===== config.mk =====
export PLATFORM = asap7
export DESIGN_NAME = pipe_stage_reg_flat
export DESIGN_NICKNAME = d
export VERILOG_FILES = /design/src/rtl/pipe_stage_reg_pkg.sv /design/src/rtl/pipe_stage_reg_if.sv /design/src/rtl/pipe_stage_reg_sat_counter.sv /design/src/rtl/pipe_stage_reg.sv /design/src/flat_wrapper.sv
export SDC_FILE = /design/constraint.sdc
export NUM_CORES = 1
export LEC_CHECK = 0
export ABC_CLOCK_PERIOD_IN_PS = 210
export BUFFER_PORTS_ARGS = -buffer_cell BUFx2_ASAP7_75t_R
export CAP_MARGIN = 20
export CORE_AREA = 1 1 16.1 16.3
export CORNER = BC
export CTS_BUF_LIST = BUFx2_ASAP7_75t_R
export DETAILED_ROUTE_END_ITERATION = 8
export DIE_AREA = 0 0 17.1 17.3
export PLACE_DENSITY = 0.9
export REMOVE_ABC_BUFFERS = 1
export SYNTH_ARGS = -nofsm -noshare
export SYNTH_HDL_FRONTEND = slang
export SYNTH_SLANG_ARGS = --single-unit

===== constraint.sdc =====
# times in ps, capacitances in fF
create_clock -name clk -period 210 [get_ports clk]
set_input_delay 21 -clock clk [delete_from_list [all_inputs] [get_ports clk]]
set_output_delay 21 -clock clk [all_outputs]
set_load 1 [all_outputs]

===== src/rtl/pipe_stage_reg_pkg.sv =====
// Y86 shared definitions used by the generic inter-stage pipeline register.
// Provides the status codes, the icode list and the exception test.
package pipe_stage_reg_pkg;

    localparam logic [2:0] STAT_BUB = 3'd0;
    localparam logic [2:0] STAT_AOK = 3'd1;
    localparam logic [2:0] STAT_HLT = 3'd2;
    localparam logic [2:0] STAT_ADR = 3'd3;
    localparam logic [2:0] STAT_INS = 3'd4;

    localparam logic [3:0] RNONE = 4'hF;

    typedef enum logic [3:0] {
        I_HALT   = 4'h0,
        I_NOP    = 4'h1,
        I_RRMOVQ = 4'h2,
        I_IRMOVQ = 4'h3,
        I_RMMOVQ = 4'h4,
        I_MRMOVQ = 4'h5,
        I_OPQ    = 4'h6,
        I_JXX    = 4'h7,
        I_CALL   = 4'h8,
        I_RET    = 4'h9,
        I_PUSHQ  = 4'hA,
        I_POPQ   = 4'hB
    } icode_e;

    // Any status other than a normal instruction or a bubble is an exception.
    function automatic logic is_exception(input logic [2:0] stat);
        return (stat != STAT_AOK) && (stat != STAT_BUB);
    endfunction

endpackage


===== src/rtl/pipe_stage_reg_if.sv =====
// Handshake bundle between a pipeline stage and its inter-stage register.
// The master drives the upstream fields and control; the register is the slave.
interface pipe_stage_reg_if #(
    parameter int W     = 64,
    parameter int NVAL  = 2,
    parameter int NDST  = 2,
    parameter int CNT_W = 16
);
    logic                stall;
    logic                bubble;
    logic [2:0]          i_stat;
    logic [3:0]          i_icode;
    logic                i_cnd;
    logic [NVAL*W-1:0]   i_val;
    logic [NDST*4-1:0]   i_dst;
    logic [2:0]          o_stat;
    logic [3:0]          o_icode;
    logic                o_cnd;
    logic [NVAL*W-1:0]   o_val;
    logic [NDST*4-1:0]   o_dst;
    logic                o_frozen;
    logic                o_ctl_err;
    logic [CNT_W-1:0]    o_stall_cnt;
    logic [CNT_W-1:0]    o_bub_cnt;

    modport master (
        output stall, bubble, i_stat, i_icode, i_cnd, i_val, i_dst,
        input  o_stat, o_icode, o_cnd, o_val, o_dst,
               o_frozen, o_ctl_err, o_stall_cnt, o_bub_cnt
    );

    modport slave (
        input  stall, bubble, i_stat, i_icode, i_cnd, i_val, i_dst,
        output o_stat, o_icode, o_cnd, o_val, o_dst,
               o_frozen, o_ctl_err, o_stall_cnt, o_bub_cnt
    );
endinterface


===== src/rtl/pipe_stage_reg_sat_counter.sv =====
// Saturating up-counter with asynchronous active-low clear.
module sat_counter #(
    parameter int WIDTH = 16
) (
    input  logic             clk,
    input  logic             rst_n,
    input  logic             inc,
    output logic [WIDTH-1:0] cnt
);
    localparam logic [WIDTH-1:0] ONE = {{(WIDTH-1){1'b0}}, 1'b1};

    logic [WIDTH-1:0] cnt_reg;

    always_ff @(posedge clk or negedge rst_n) begin
        if (!rst_n) begin
            cnt_reg <= '0;
        end else if (inc && (cnt_reg != '1)) begin
            cnt_reg <= cnt_reg + ONE;
        end
    end

    assign cnt = cnt_reg;
endmodule


===== src/rtl/pipe_stage_reg.sv =====
// Generic Y86 inter-stage pipeline register with load, stall, bubble and
// exception freeze, plus saturating stall/bubble event counters.
module pipe_stage_reg
    import pipe_stage_reg_pkg::*;
#(
    parameter int W      = 64,
    parameter int NVAL   = 2,
    parameter int NDST   = 2,
    parameter int CNT_W  = 16,
    parameter bit FREEZE = 1'b1
) (
    input  logic            clk,
    input  logic            rst_n,
    pipe_stage_reg_if.slave bus
);
    localparam logic [NDST*4-1:0] DST_NONE = {NDST{RNONE}};

    logic [2:0]        stat_reg;
    logic [3:0]        icode_reg;
    logic              cnd_reg;
    logic [NVAL*W-1:0] val_reg;
    logic [NDST*4-1:0] dst_reg;
    logic              frozen_reg;
    logic              ctl_err_reg;

    logic              frozen_next;
    logic              ctl_err_next;
    logic              do_bubble;
    logic              do_stall;
    logic              do_load;

    // A frozen register ignores every control input, so decode against it first.
    always_comb begin
        do_bubble    = !frozen_reg && bus.bubble;
        do_stall     = !frozen_reg && !bus.bubble && bus.stall;
        do_load      = !frozen_reg && !bus.bubble && !bus.stall;
        ctl_err_next = !frozen_reg && bus.bubble && bus.stall;
        frozen_next  = frozen_reg || (FREEZE && do_load && is_exception(bus.i_stat));
    end

    always_ff @(posedge clk or negedge rst_n) begin
        if (!rst_n) begin
            stat_reg    <= STAT_BUB;
            icode_reg   <= I_NOP;
            cnd_reg     <= 1'b0;
            val_reg     <= '0;
            dst_reg     <= DST_NONE;
            frozen_reg  <= 1'b0;
            ctl_err_reg <= 1'b0;
        end else begin
            frozen_reg  <= frozen_next;
            ctl_err_reg <= ctl_err_next;
            if (do_bubble) begin
                stat_reg  <= STAT_BUB;
                icode_reg <= I_NOP;
                cnd_reg   <= 1'b0;
                val_reg   <= '0;
                dst_reg   <= DST_NONE;
            end else if (do_load) begin
                stat_reg  <= bus.i_stat;
                icode_reg <= bus.i_icode;
                cnd_reg   <= bus.i_cnd;
                val_reg   <= bus.i_val;
                dst_reg   <= bus.i_dst;
            end
        end
    end

    // Counter 0 tracks stalls, counter 1 tracks bubbles.
    logic [1:0]       cnt_inc;
    logic [CNT_W-1:0] cnt_val [2];

    assign cnt_inc = {do_bubble, do_stall};

    generate
        for (genvar gi = 0; gi < 2; gi++) begin : g_cnt
            sat_counter #(.WIDTH(CNT_W)) u_cnt (
                .clk   (clk),
                .rst_n (rst_n),
                .inc   (cnt_inc[gi]),
                .cnt   (cnt_val[gi])
            );
        end
    endgenerate

    assign bus.o_stat      = stat_reg;
    assign bus.o_icode     = icode_reg;
    assign bus.o_cnd       = cnd_reg;
    assign bus.o_val       = val_reg;
    assign bus.o_dst       = dst_reg;
    assign bus.o_frozen    = frozen_reg;
    assign bus.o_ctl_err   = ctl_err_reg;
    assign bus.o_stall_cnt = cnt_val[0];
    assign bus.o_bub_cnt   = cnt_val[1];
endmodule


===== src/flat_wrapper.sv =====
// flat-port wrapper written by rule: the top's interface ports become plain ports
module pipe_stage_reg_flat import pipe_stage_reg_pkg::*;
#(
    parameter int W      = 64,
    parameter int NVAL   = 2,
    parameter int NDST   = 2,
    parameter int CNT_W  = 16,
    parameter bit FREEZE = 1'b1
)
  (clk, rst_n, bus_stall, bus_bubble, bus_i_stat, bus_i_icode, bus_i_cnd, bus_i_val, bus_i_dst, bus_o_stat, bus_o_icode, bus_o_cnd, bus_o_val, bus_o_dst, bus_o_frozen, bus_o_ctl_err, bus_o_stall_cnt, bus_o_bub_cnt);
  pipe_stage_reg_if #(.W(W), .NVAL(NVAL), .NDST(NDST), .CNT_W(CNT_W)) bus_i ();
  input  logic clk;
  input  logic rst_n;
  input wire logic [$bits(bus_i.stall)-1:0] bus_stall;
  input wire logic [$bits(bus_i.bubble)-1:0] bus_bubble;
  input wire logic [$bits(bus_i.i_stat)-1:0] bus_i_stat;
  input wire logic [$bits(bus_i.i_icode)-1:0] bus_i_icode;
  input wire logic [$bits(bus_i.i_cnd)-1:0] bus_i_cnd;
  input wire logic [$bits(bus_i.i_val)-1:0] bus_i_val;
  input wire logic [$bits(bus_i.i_dst)-1:0] bus_i_dst;
  output wire logic [$bits(bus_i.o_stat)-1:0] bus_o_stat;
  output wire logic [$bits(bus_i.o_icode)-1:0] bus_o_icode;
  output wire logic [$bits(bus_i.o_cnd)-1:0] bus_o_cnd;
  output wire logic [$bits(bus_i.o_val)-1:0] bus_o_val;
  output wire logic [$bits(bus_i.o_dst)-1:0] bus_o_dst;
  output wire logic [$bits(bus_i.o_frozen)-1:0] bus_o_frozen;
  output wire logic [$bits(bus_i.o_ctl_err)-1:0] bus_o_ctl_err;
  output wire logic [$bits(bus_i.o_stall_cnt)-1:0] bus_o_stall_cnt;
  output wire logic [$bits(bus_i.o_bub_cnt)-1:0] bus_o_bub_cnt;
  assign bus_i.stall = bus_stall;
  assign bus_i.bubble = bus_bubble;
  assign bus_i.i_stat = bus_i_stat;
  assign bus_i.i_icode = bus_i_icode;
  assign bus_i.i_cnd = bus_i_cnd;
  assign bus_i.i_val = bus_i_val;
  assign bus_i.i_dst = bus_i_dst;
  assign bus_o_stat = bus_i.o_stat;
  assign bus_o_icode = bus_i.o_icode;
  assign bus_o_cnd = bus_i.o_cnd;
  assign bus_o_val = bus_i.o_val;
  assign bus_o_dst = bus_i.o_dst;
  assign bus_o_frozen = bus_i.o_frozen;
  assign bus_o_ctl_err = bus_i.o_ctl_err;
  assign bus_o_stall_cnt = bus_i.o_stall_cnt;
  assign bus_o_bub_cnt = bus_i.o_bub_cnt;
  pipe_stage_reg #(.W(W), .NVAL(NVAL), .NDST(NDST), .CNT_W(CNT_W), .FREEZE(FREEZE)) u_core (.clk(clk), .rst_n(rst_n), .bus(bus_i));
endmodule

==> results of run 1 <==
[layout make-up]
type / instances / share of cell area
clock buffer: 18 / 0.00663
tap: 112 / 0.0165
sequential: 178 / 0.341
inverter: 183 / 0.0405
clock inverter: 13 / 0.0106
tie: 178 / 0.0394
timing repair buffer: 917 / 0.347
multi-input combinational: 391 / 0.199
[cell usage in the layout, fill, tap and decap left out, drive strengths merged, types with 5 or more instances in the layout]
cell type / instances
BUF: 935
INV: 192
AO21: 138
AOI21: 7
OR3: 13
AO221: 9
OA21: 136
TIEHI: 178
OR4: 13
AND3: 12
DFFASRHQN: 178
NOR2: 10
AND2: 13
XNOR2: 22
OR5: 5
[worst min-delay path by stage]
stage                                              to  slack [ps]  depth (start not counted)
floorplan             u_core.bus.o_dst[0]$_DFFE_PN1P_          -5                          0
global placement     u_core.bus.o_val[46]$_DFFE_PN0P_          37                          2
detailed placement   u_core.bus.o_val[24]$_DFFE_PN0P_          37                          2
CTS                  u_core.bus.o_val[65]$_DFFE_PN0P_         -33                          2
global route        u_core.bus.o_val[102]$_DFFE_PN0P_          -4                          5
finish              u_core.bus.o_val[102]$_DFFE_PN0P_        -0.2                          5
[power by group through the flow]
stage                     Sequential [mW]  Clock (mW)  Combinational, mW
final                                2.08       0.697               3.06
after global routing                 2.09       0.716               3.12
after CTS                            2.02       0.661               2.65
after detailed placement             2.06           0               2.29
after global placement               2.05           0               2.26
after floorplan                      2.04           0               1.56
[layer usage]
layer	track usage	vias to the layer above
M5	0.0629	12
M1	-	4517
M3	0.338	2135
M7	0	-
M4	0.0737	424
M6	0	4
M2	0.293	6883
[critical path, stage by stage, from the launching register on]
cell and delay [ps]:
DFFASRHQNx1 69, NAND2x2 29, BUFx24 28, AO21x1 24, OA21x2 19, BUFx2 15
[timing repair]
| action | in CTS | in global routing |
|---|---|---|
| endpoints found under the hold margin | 190 | 183 |
| hold buffers | 288 | 263 |
| endpoints found under the setup margin | 0 | 65 |
| resized for setup | 0 | 2 |
| setup buffers | 0 | 6 |
[cell families (layout without fill, tap and decap cells)]
| family | Yosys count | after routing | synth area share |
|---|---|---|---|
| AO/OA/AOI/OAI | 290 | 290 | 0.238 |
| buffers and inverters | 232 | 1131 | 0.0989 |
| other | 1 | 178 | 0.000370 |
| flip-flops | 178 | 178 | 0.571 |
| AND/OR/NAND/NOR | 77 | 79 | 0.0617 |
| XOR/XNOR | 22 | 22 | 0.0301 |
[stage by stage]
step / hold slack (ps) / area, um2 / worst slack (ps)
2_1_floorplan: -4.79 / 122 / -206
3_5_place_dp: 37.4 / 153 / 19.7
5_1_grt: -3.51 / 198 / -9.61
3_3_place_gp: 37.3 / 153 / 22.9
4_1_cts: -32.7 / 178 / 6.54
6_report: -0.244 / 198 / -7.44
==> out/summary.txt, run 1 <==
Status -> finished, violations left
Failing checks -> negative hold slack, negative setup slack
Worst setup path class -> flop to flop
Internal -> 3.71 mW
Clock power share -> 0.119
DP Wirelength -> 2270 um
Fmax -> 4600 MHz
CP endpoint kind -> flop
Worst r2r path cells -> 5
Worst Hold Class -> input pin to flop
Power Density -> 29500 nW/um2
CP endpoint -> u_core.bus.o_val[26]$_DFFE_PN0P_
R2r setup slk -> -7 ps
Synth cell count leaders -> 182 x INVx1, 178 x DFFASRHQNx1, 138 x AO21x1
Vias per cell -> 7.02
Synth area leaders -> DFFASRHQNx1 57%, OA21x2 12%, AO21x1 10%
Clk sink count -> 178
First-pass GRT wire length -> 5890 um
Share of cells above drive strength 1 -> 0.599
Reg2reg start -> u_core.bus.o_frozen$_DFF_PN0_
Root Buffer -> BUFx2
Flop pwr share -> 0.357
Largest register FFs -> 128
Most numerous cell in the Yosys netlist -> INVx1
Placed Cells -> 1400
Post-synthesis cell type count -> 23
Worst Skew -> 5.39 ps
Initial Util -> 0.519
Fin util -> 0.868
GRT Total Usage -> 0.157
Yosys top cell area share -> 0.571
Seq/Total Area, Yosys -> 0.571
Hold_ws -> -0.244 ps
Synth async-reset ratio -> 1.00
DR vias -> 13975
Length of routed M4 wiring -> 979 um
Die Y -> 17.3 um
Switch Pwr -> 2.13 mW
GR Overflow Total -> 0
Std-Cell Rows -> 56
Slew @ Worst Pin -> 143 ps
CP startpoint -> u_core.bus.o_frozen$_DFF_PN0_
CTS Buffer Depth -> 2
Multi-input gate area -> 39.3 um2
Total of warnings raised by yosys -> 1
M3 WL -> 2510 um
M2 WL -> 1150 um
Worst-path fanout max -> 57
Final Power -> 5.84 mW
Finished Layout Cells -> 1990
Slew Viols, Final -> 0
Relative max-transition margin -> 0.553
Final routed DRC violation total -> 0
Worst VDD drop -> 11.9 mV
Ys flop type -> DFFASRHQNx1
Routed length per instance -> 2.56 um
Pre-Repair DR Iteration Count -> 6
Worst Slack Setup Final -> -7.44 ps
DRT Wirelength -> 5100 um
Area leader, netlist -> DFFASRHQNx1
Top Layer Used -> M7
Worst path required time -> 261 ps
Flop and latch count out of synthesis -> 178
Cell count after synthesis -> 800
Worst-path clk slew -> 48 ps
Number of fill cells -> 642
H-tree lvl count -> 4
First-iteration detailed-routing DRC count -> 362
Clock latency on the worst-skew pair -> 64 ps
Chip Width -> 17.1 um
Reg area -> 67.5 um2
CTS tree -> built
Final setup TNS -> -55.5 ps
Area Overhead vs Synth -> 67.4%
Number of global-route vias before repair -> 11194
Final Hold Viols -> 1
Port Buf Inserts -> 325
Leak pwr -> 98.6 nW
Logic pwr share -> 0.524
DIE AREA -> 296 um2
HP Start -> bus_i_val[102]
Net Sw Frac -> 0.364
Largest net degree at the start of global routing -> 58
Gpl congestion -> 0.588
Final #Nets -> 2014
Post-Syn Area -> 118 um2
N_diodes -> 0
Tcrit/Tclk final -> 1.04
ANT nets after route -> 0
Final-report setup violation count -> 23
CP arrival -> 269 ps
Startpoint types -> flop
Core area -> 228 um2
Mean post-synth cell area -> 0.148 um2
Unrepaired setup endpoints after global routing -> yes
Critical R2R Capture -> u_core.bus.o_val[26]$_DFFE_PN0P_
Max cap viols -> 0
Period minus WS final -> 217 ps
CTS buffer count -> 17
I/O Pins -> 326
Power figures use the tool's default switching activity.
==> run 2: changes to the inputs <==
--- a/config.mk
+++ b/config.mk
@@ -15,6 +15,7 @@
 export DIE_AREA = 0 0 17.1 17.3
 export PLACE_DENSITY = 0.9
 export REMOVE_ABC_BUFFERS = 1
+export SETUP_SLACK_MARGIN = 10.0
 export SYNTH_ARGS = -nofsm -noshare
 export SYNTH_HDL_FRONTEND = slang
 export SYNTH_SLANG_ARGS = --single-unit
==> out/summary.txt, run 2 (synthesis results as in run 1) <==
Worst-path fanout max -> 9
Tcrit/Tclk final -> 0.957
M3 WL -> 2440 um
Logic pwr share -> 0.499
First-pass GRT wire length -> 5760 um
Worst Skew -> 5.48 ps
CTS buffer count -> 17
Pre-CTS worst setup slack -> 19.7 ps
Unrepaired setup endpoints after global routing -> yes
Status -> completed
Worst Hold Class -> input pin to flop
Routed length per instance -> 2.48 um
Final setup TNS -> 0 ps
Net Sw Frac -> 0.362
Largest register FFs -> 128
CP max stage delay -> 59 ps
DIE AREA -> 296 um2
CP Cell Sequence -> NAND2x2 -> BUFx3 -> OR3x1 -> OR5x1 -> XNOR2x1
Startpoint types -> flop
CP endpoint kind -> flop
Largest net degree at the start of global routing -> 58
Chip Width -> 17.1 um
Post-route cell area -> 193 um2
Pre-Repair DR Iteration Count -> 4
Final-report setup violation count -> 0
Internal -> 3.51 mW
Area Overhead vs Synth -> 63.8%
I/O Pins -> 326
First-iteration detailed-routing DRC count -> 472
Flop pwr share -> 0.376
Placed Cells -> 1400
Fin util -> 0.849
Final Power -> 5.50 mW
Worst path required time -> 259 ps
H-tree lvl count -> 4
Most common cell after layout, fill and taps aside -> BUFx2
Worst Slack Setup Final -> 8.98 ps
Share of cells above drive strength 1 -> 0.586
Std-Cell Rows -> 56
Fmax -> 4970 MHz
DR vias -> 13243
N_diodes -> 0
Slew Viols, Final -> 0
ANT nets after route -> 0
Number of global-route vias before repair -> 11088
Clk sink count -> 178
DRT Wirelength -> 4790 um
Final #Nets -> 1952
DP Area -> 153 um2
Core area -> 228 um2
Hold_ws -> 3.22 ps
Number of fill cells -> 681
Leading cell types in the layout, fill and taps excluded -> 833 x BUFx2, 182 x INVx1, 178 x DFFASRHQNx1, 178 x TIEHIx1, 138 x AO21x1
GR Overflow Total -> 0
Top delay family on crit path -> simple AND/OR/NAND/NOR gates
CTS tree -> built
Critical path buffers and inverters -> 1
CP arrival -> 250 ps
Initial Util -> 0.519
Switch Pwr -> 1.99 mW
M2 WL -> 1120 um
Final routed DRC violation total -> 0
Leak pwr -> 95.9 nW
CTS Buffer Depth -> 2
Finished Layout Cells -> 1928
Max cap viols -> 0
Clock latency on the worst-skew pair -> 63 ps
DP Wirelength -> 2270 um
Gpl congestion -> 0.588
Die Y -> 17.3 um
Worst setup path class -> flop to flop
GRT Total Usage -> 0.152
Top Layer Used -> M7
Slew @ Worst Pin -> 141 ps
Root Buffer -> BUFx2
Port Buf Inserts -> 325
Period minus WS final -> 201 ps
Vias per cell -> 6.87
Final Hold Viols -> 0
Critical path's slowest cell -> DFFASRHQNx1
Clock power share -> 0.125
Power Density -> 28400 nW/um2
Length of routed M4 wiring -> 850 um
Worst VDD drop -> 10.9 mV
Relative max-transition margin -> 0.558
Worst-path clk slew -> 42 ps
[run 2: cell count changes in the layout (fill, tap and decap cells not counted)]
| cell | delta |
|---|---|
| NAND2x1 | -1 |
| BUFx3 | -5 |
| OR3x1 | -1 |
| BUFx2 | -59 |
| BUFx4f | +1 |
| BUFx6f | +3 |
[run 2: layer usage]
layer	global-route usage	up-vias
M3	0.328	1866
M1	-	4387
M6	0	2
M5	0.0577	4
M4	0.0619	357
M2	0.298	6627
M7	0	-
[run 2: area by class of cell]
| class | instances | area, um2 | area share |
|---|---|---|---|
| Sequential cell | 178 | 67.5 | 0.349 |
| Timing Repair Buffer | 857 | 64.4 | 0.333 |
| Multi-Input combinational cell | 389 | 39.1 | 0.202 |
| Inverter | 183 | 8.02 | 0.0415 |
| Tie cell | 178 | 7.79 | 0.0403 |
| Tap cell | 112 | 3.27 | 0.0169 |
| Clock inverter | 13 | 2.10 | 0.0109 |
| Clock buffer | 18 | 1.31 | 0.00678 |
[run 2: timing repair]
item	4_1_cts	5_1_grt
setup buffers	0	6
endpoints found under the setup margin	0	104
hold buffers	288	203
gates resized for setup	0	2
hold endpoints to repair	190	178
[run 2: path summary, 6_finish.rpt]
check / startpoint / depth (start not counted) / slack, ps / endpoint
min in group asynchronous: rst_n / 5 / 14 / u_core.bus.o_val[49]$_DFFE_PN0P_
min: bus_i_val[49] / 5 / 3 / u_core.bus.o_val[49]$_DFFE_PN0P_
min reg2reg: u_core.g_cnt[1].u_cnt.cnt[6]$_DFFE_PN0P_ / 1 / 43 / u_core.g_cnt[1].u_cnt.cnt[6]$_DFFE_PN0P_
max: u_core.bus.o_frozen$_DFF_PN0_ / 5 / 9 / u_core.g_cnt[1].u_cnt.cnt[10]$_DFFE_PN0P_
max reg2reg: u_core.bus.o_frozen$_DFF_PN0_ / 5 / 9 / u_core.g_cnt[1].u_cnt.cnt[10]$_DFFE_PN0P_
max in group asynchronous: rst_n / 5 / 102 / u_core.bus.o_dst[2]$_DFFE_PN1P_
[run 2: power groups by stage]
stage          registers [mW]  clock network (mW)  logic (mW)
3_5_place_dp             2.06                   0        2.29
6_report                 2.07               0.686        2.74
5_1_grt                  2.08               0.706        2.81
3_3_place_gp             2.05                   0        2.26
2_1_floorplan            2.04                   0        1.56
4_1_cts                  2.02               0.661        2.48
[run 2: worst min-delay path: stages]
cell,delay (ps)
BUFx2,10
BUFx2,12
BUFx2,12
BUFx2,13
OA21x2,17
==> run 3: changes to the inputs <==
--- a/config.mk
+++ b/config.mk
@@ -8,11 +8,13 @@
 export ABC_CLOCK_PERIOD_IN_PS = 210
 export BUFFER_PORTS_ARGS = -buffer_cell BUFx2_ASAP7_75t_R
 export CAP_MARGIN = 20
-export CORE_AREA = 1 1 16.1 16.3
+export CELL_PAD_IN_SITES_DETAIL_PLACEMENT = 1
+export CELL_PAD_IN_SITES_GLOBAL_PLACEMENT = 1
+export CORE_AREA = 1 1 18.1 18.3
 export CORNER = BC
 export CTS_BUF_LIST = BUFx2_ASAP7_75t_R
 export DETAILED_ROUTE_END_ITERATION = 8
-export DIE_AREA = 0 0 17.1 17.3
+export DIE_AREA = 0 0 19.1 19.3
 export PLACE_DENSITY = 0.9
 export REMOVE_ABC_BUFFERS = 1
 export SETUP_SLACK_MARGIN = 10.0
==> out/summary.txt, run 3 (synthesis results as in run 1) <==
Worst-path clk slew -> 40 ps
Worst VDD drop -> 8.25 mV
Final #Nets -> 2027
CP Cell Sequence -> INVx2 -> OR3x4 -> BUFx6f -> OA21x2
Clock power share -> 0.120
Fin util -> 0.682
Switch Pwr -> 2.09 mW
Net Sw Frac -> 0.375
Worst Hold Class -> input pin to flop
First-pass GRT wire length -> 6560 um
Relative max-transition margin -> 0.538
Placed Cells -> 1410
GR Overflow Total -> 0
Internal -> 3.49 mW
Finished Layout Cells -> 2017
Startpoint types -> flop
N_diodes -> 0
Vias per cell -> 6.93
Initial Util -> 0.407
DR vias -> 13977
Logic pwr share -> 0.504
CTS Buffer Depth -> 2
ANT nets after route -> 0
Clk sink count -> 178
Clock latency on the worst-skew pair -> 66 ps
Share of cells above drive strength 1 -> 0.603
Max cap viols -> 0
Tcrit/Tclk final -> 0.989
Final routed DRC violation total -> 0
Pre-Repair DR Iteration Count -> 4
Final-report setup violation count -> 0
Largest register FFs -> 128
Period minus WS final -> 208 ps
I/O Pins -> 326
Number of fill cells -> 2548
Pre-CTS worst setup slack -> 20.7 ps
Slew Viols, Final -> 0
CP arrival -> 273 ps
CTS tree -> built
Area Overhead vs Synth -> 67.6%
Port Buf Inserts -> 325
Unrepaired setup endpoints after global routing -> yes
First-iteration detailed-routing DRC count -> 327
Leak pwr -> 97.7 nW
CTS buffer count -> 17
Die Y -> 19.3 um
Slew @ Worst Pin -> 148 ps
Core area -> 290 um2
DRT Wirelength -> 6080 um
Most common cell after layout, fill and taps aside -> BUFx2
Critical path's slowest cell -> DFFASRHQNx1
Largest net degree at the start of global routing -> 64
Number of global-route vias before repair -> 11314
Std-Cell Rows -> 63
Worst setup path class -> flop to flop
Worst path required time -> 275 ps
CP max stage delay -> 67 ps
Worst Slack Setup Final -> 2.38 ps
Flop pwr share -> 0.376
Final Hold Viols -> 0
Root Buffer -> BUFx2
Fmax -> 4820 MHz
Worst-path fanout max -> 36
Power Density -> 28200 nW/um2
Routed length per instance -> 3.02 um
H-tree lvl count -> 4
Chip Width -> 19.1 um
Gpl congestion -> 0.569
DIE AREA -> 369 um2
DP Wirelength -> 2470 um
GRT Total Usage -> 0.145
CP endpoint kind -> flop
Worst Skew -> 6.11 ps
Leading cell types in the layout, fill and taps excluded -> 916 x BUFx2, 182 x INVx1, 178 x DFFASRHQNx1, 178 x TIEHIx1, 138 x AO21x1
Status -> completed
## run 3: cell count changes in the layout (fill, tap and decap cells not counted)
cell / change
BUFx6f: +2
BUFx24: -1
INVx2: +2
INVx3: -3
OR3x2: -1
CKINVDCx5p33: -2
BUFx2: +83
INVx5: -1
INVx4: +6
OR3x4: +1
CKINVDCx6p67: -2
BUFx3: -9
## run 3: metal layers
metal / GRT usage / routed length [um] / up-vias
M1: - / - / 4538
M2: 0.269 / 1600 / 7523
M3: 0.330 / 3240 / 1574
M4: 0.0520 / 711 / 338
M5: 0.0536 / 520 / 2
M6: 0 / 0 / 2
M7: 0 / 5 / -
## run 3: final cells by class
cell class,count,area [um2],share of cell area
Sequential cell,178,67.5,0.341
Inverter,183,8.02,0.0405
Clock inverter,13,1.08,0.00545
Multi-Input combinational cell,389,39.1,0.198
Timing Repair Buffer,932,69.5,0.351
Clock buffer,18,1.31,0.00663
Tie cell,178,7.79,0.0393
Tap cell,126,3.67,0.0186
## run 3: through the flow
step | hold WS [ps] | power (mW) | setup TNS [ps] | area (um2)
finish | 3.17 | 5.58 | 0 | 198
global placement | 37.2 | 4.31 | 0 | 153
global route | -1.82 | 5.68 | 0 | 198
CTS | -32.9 | 5.12 | 0 | 177
detailed placement | 37.4 | 4.36 | 0 | 153
floorplan | -4.79 | 3.61 | -30812 | 122
## run 3: power by group through the flow
stage	clock network, mW	registers (mW)	logic [mW]
after floorplan	0	2.04	1.56
after global placement	0	2.05	2.26
after detailed placement	0	2.06	2.30
after CTS	0.643	2.02	2.46
after global routing	0.692	2.11	2.88
final	0.670	2.10	2.81
## run 3: critical path, delay by kind of cell, from the launching register on
kind                   cells  cell delay [ps]
and+or+nand+nor            1               51
AOI/OAI and AO/OA          1               28
DFF                        1               67
buffers and inverters      2               43
## run 3: worst paths after layout
| kind | to | cells past startpoint | startpoint | slack, ps |
|---|---|---|---|---|
| max | u_core.bus.o_val[50]$_DFFE_PN0P_ | 4 | u_core.bus.o_frozen$_DFF_PN0_ | 2 |
| min | u_core.bus.o_val[72]$_DFFE_PN0P_ | 5 | bus_i_val[72] | 3 |
| max reg2reg | u_core.bus.o_val[50]$_DFFE_PN0P_ | 4 | u_core.bus.o_frozen$_DFF_PN0_ | 2 |
| min reg2reg | u_core.g_cnt[1].u_cnt.cnt[11]$_DFFE_PN0P_ | 1 | u_core.g_cnt[1].u_cnt.cnt[11]$_DFFE_PN0P_ | 44 |
| max in group asynchronous | u_core.bus.o_icode[0]$_DFFE_PN1P_ | 6 | rst_n | 96 |
| min in group asynchronous | u_core.bus.o_dst[5]$_DFFE_PN1P_ | 5 | rst_n | 11 |
## run 3: what timing repair did
action	CTS	global route
resized for setup	0	3
hold buffers	290	284
setup endpoints to repair	0	46
setup buffers	0	2
endpoints found under the hold margin	194	191
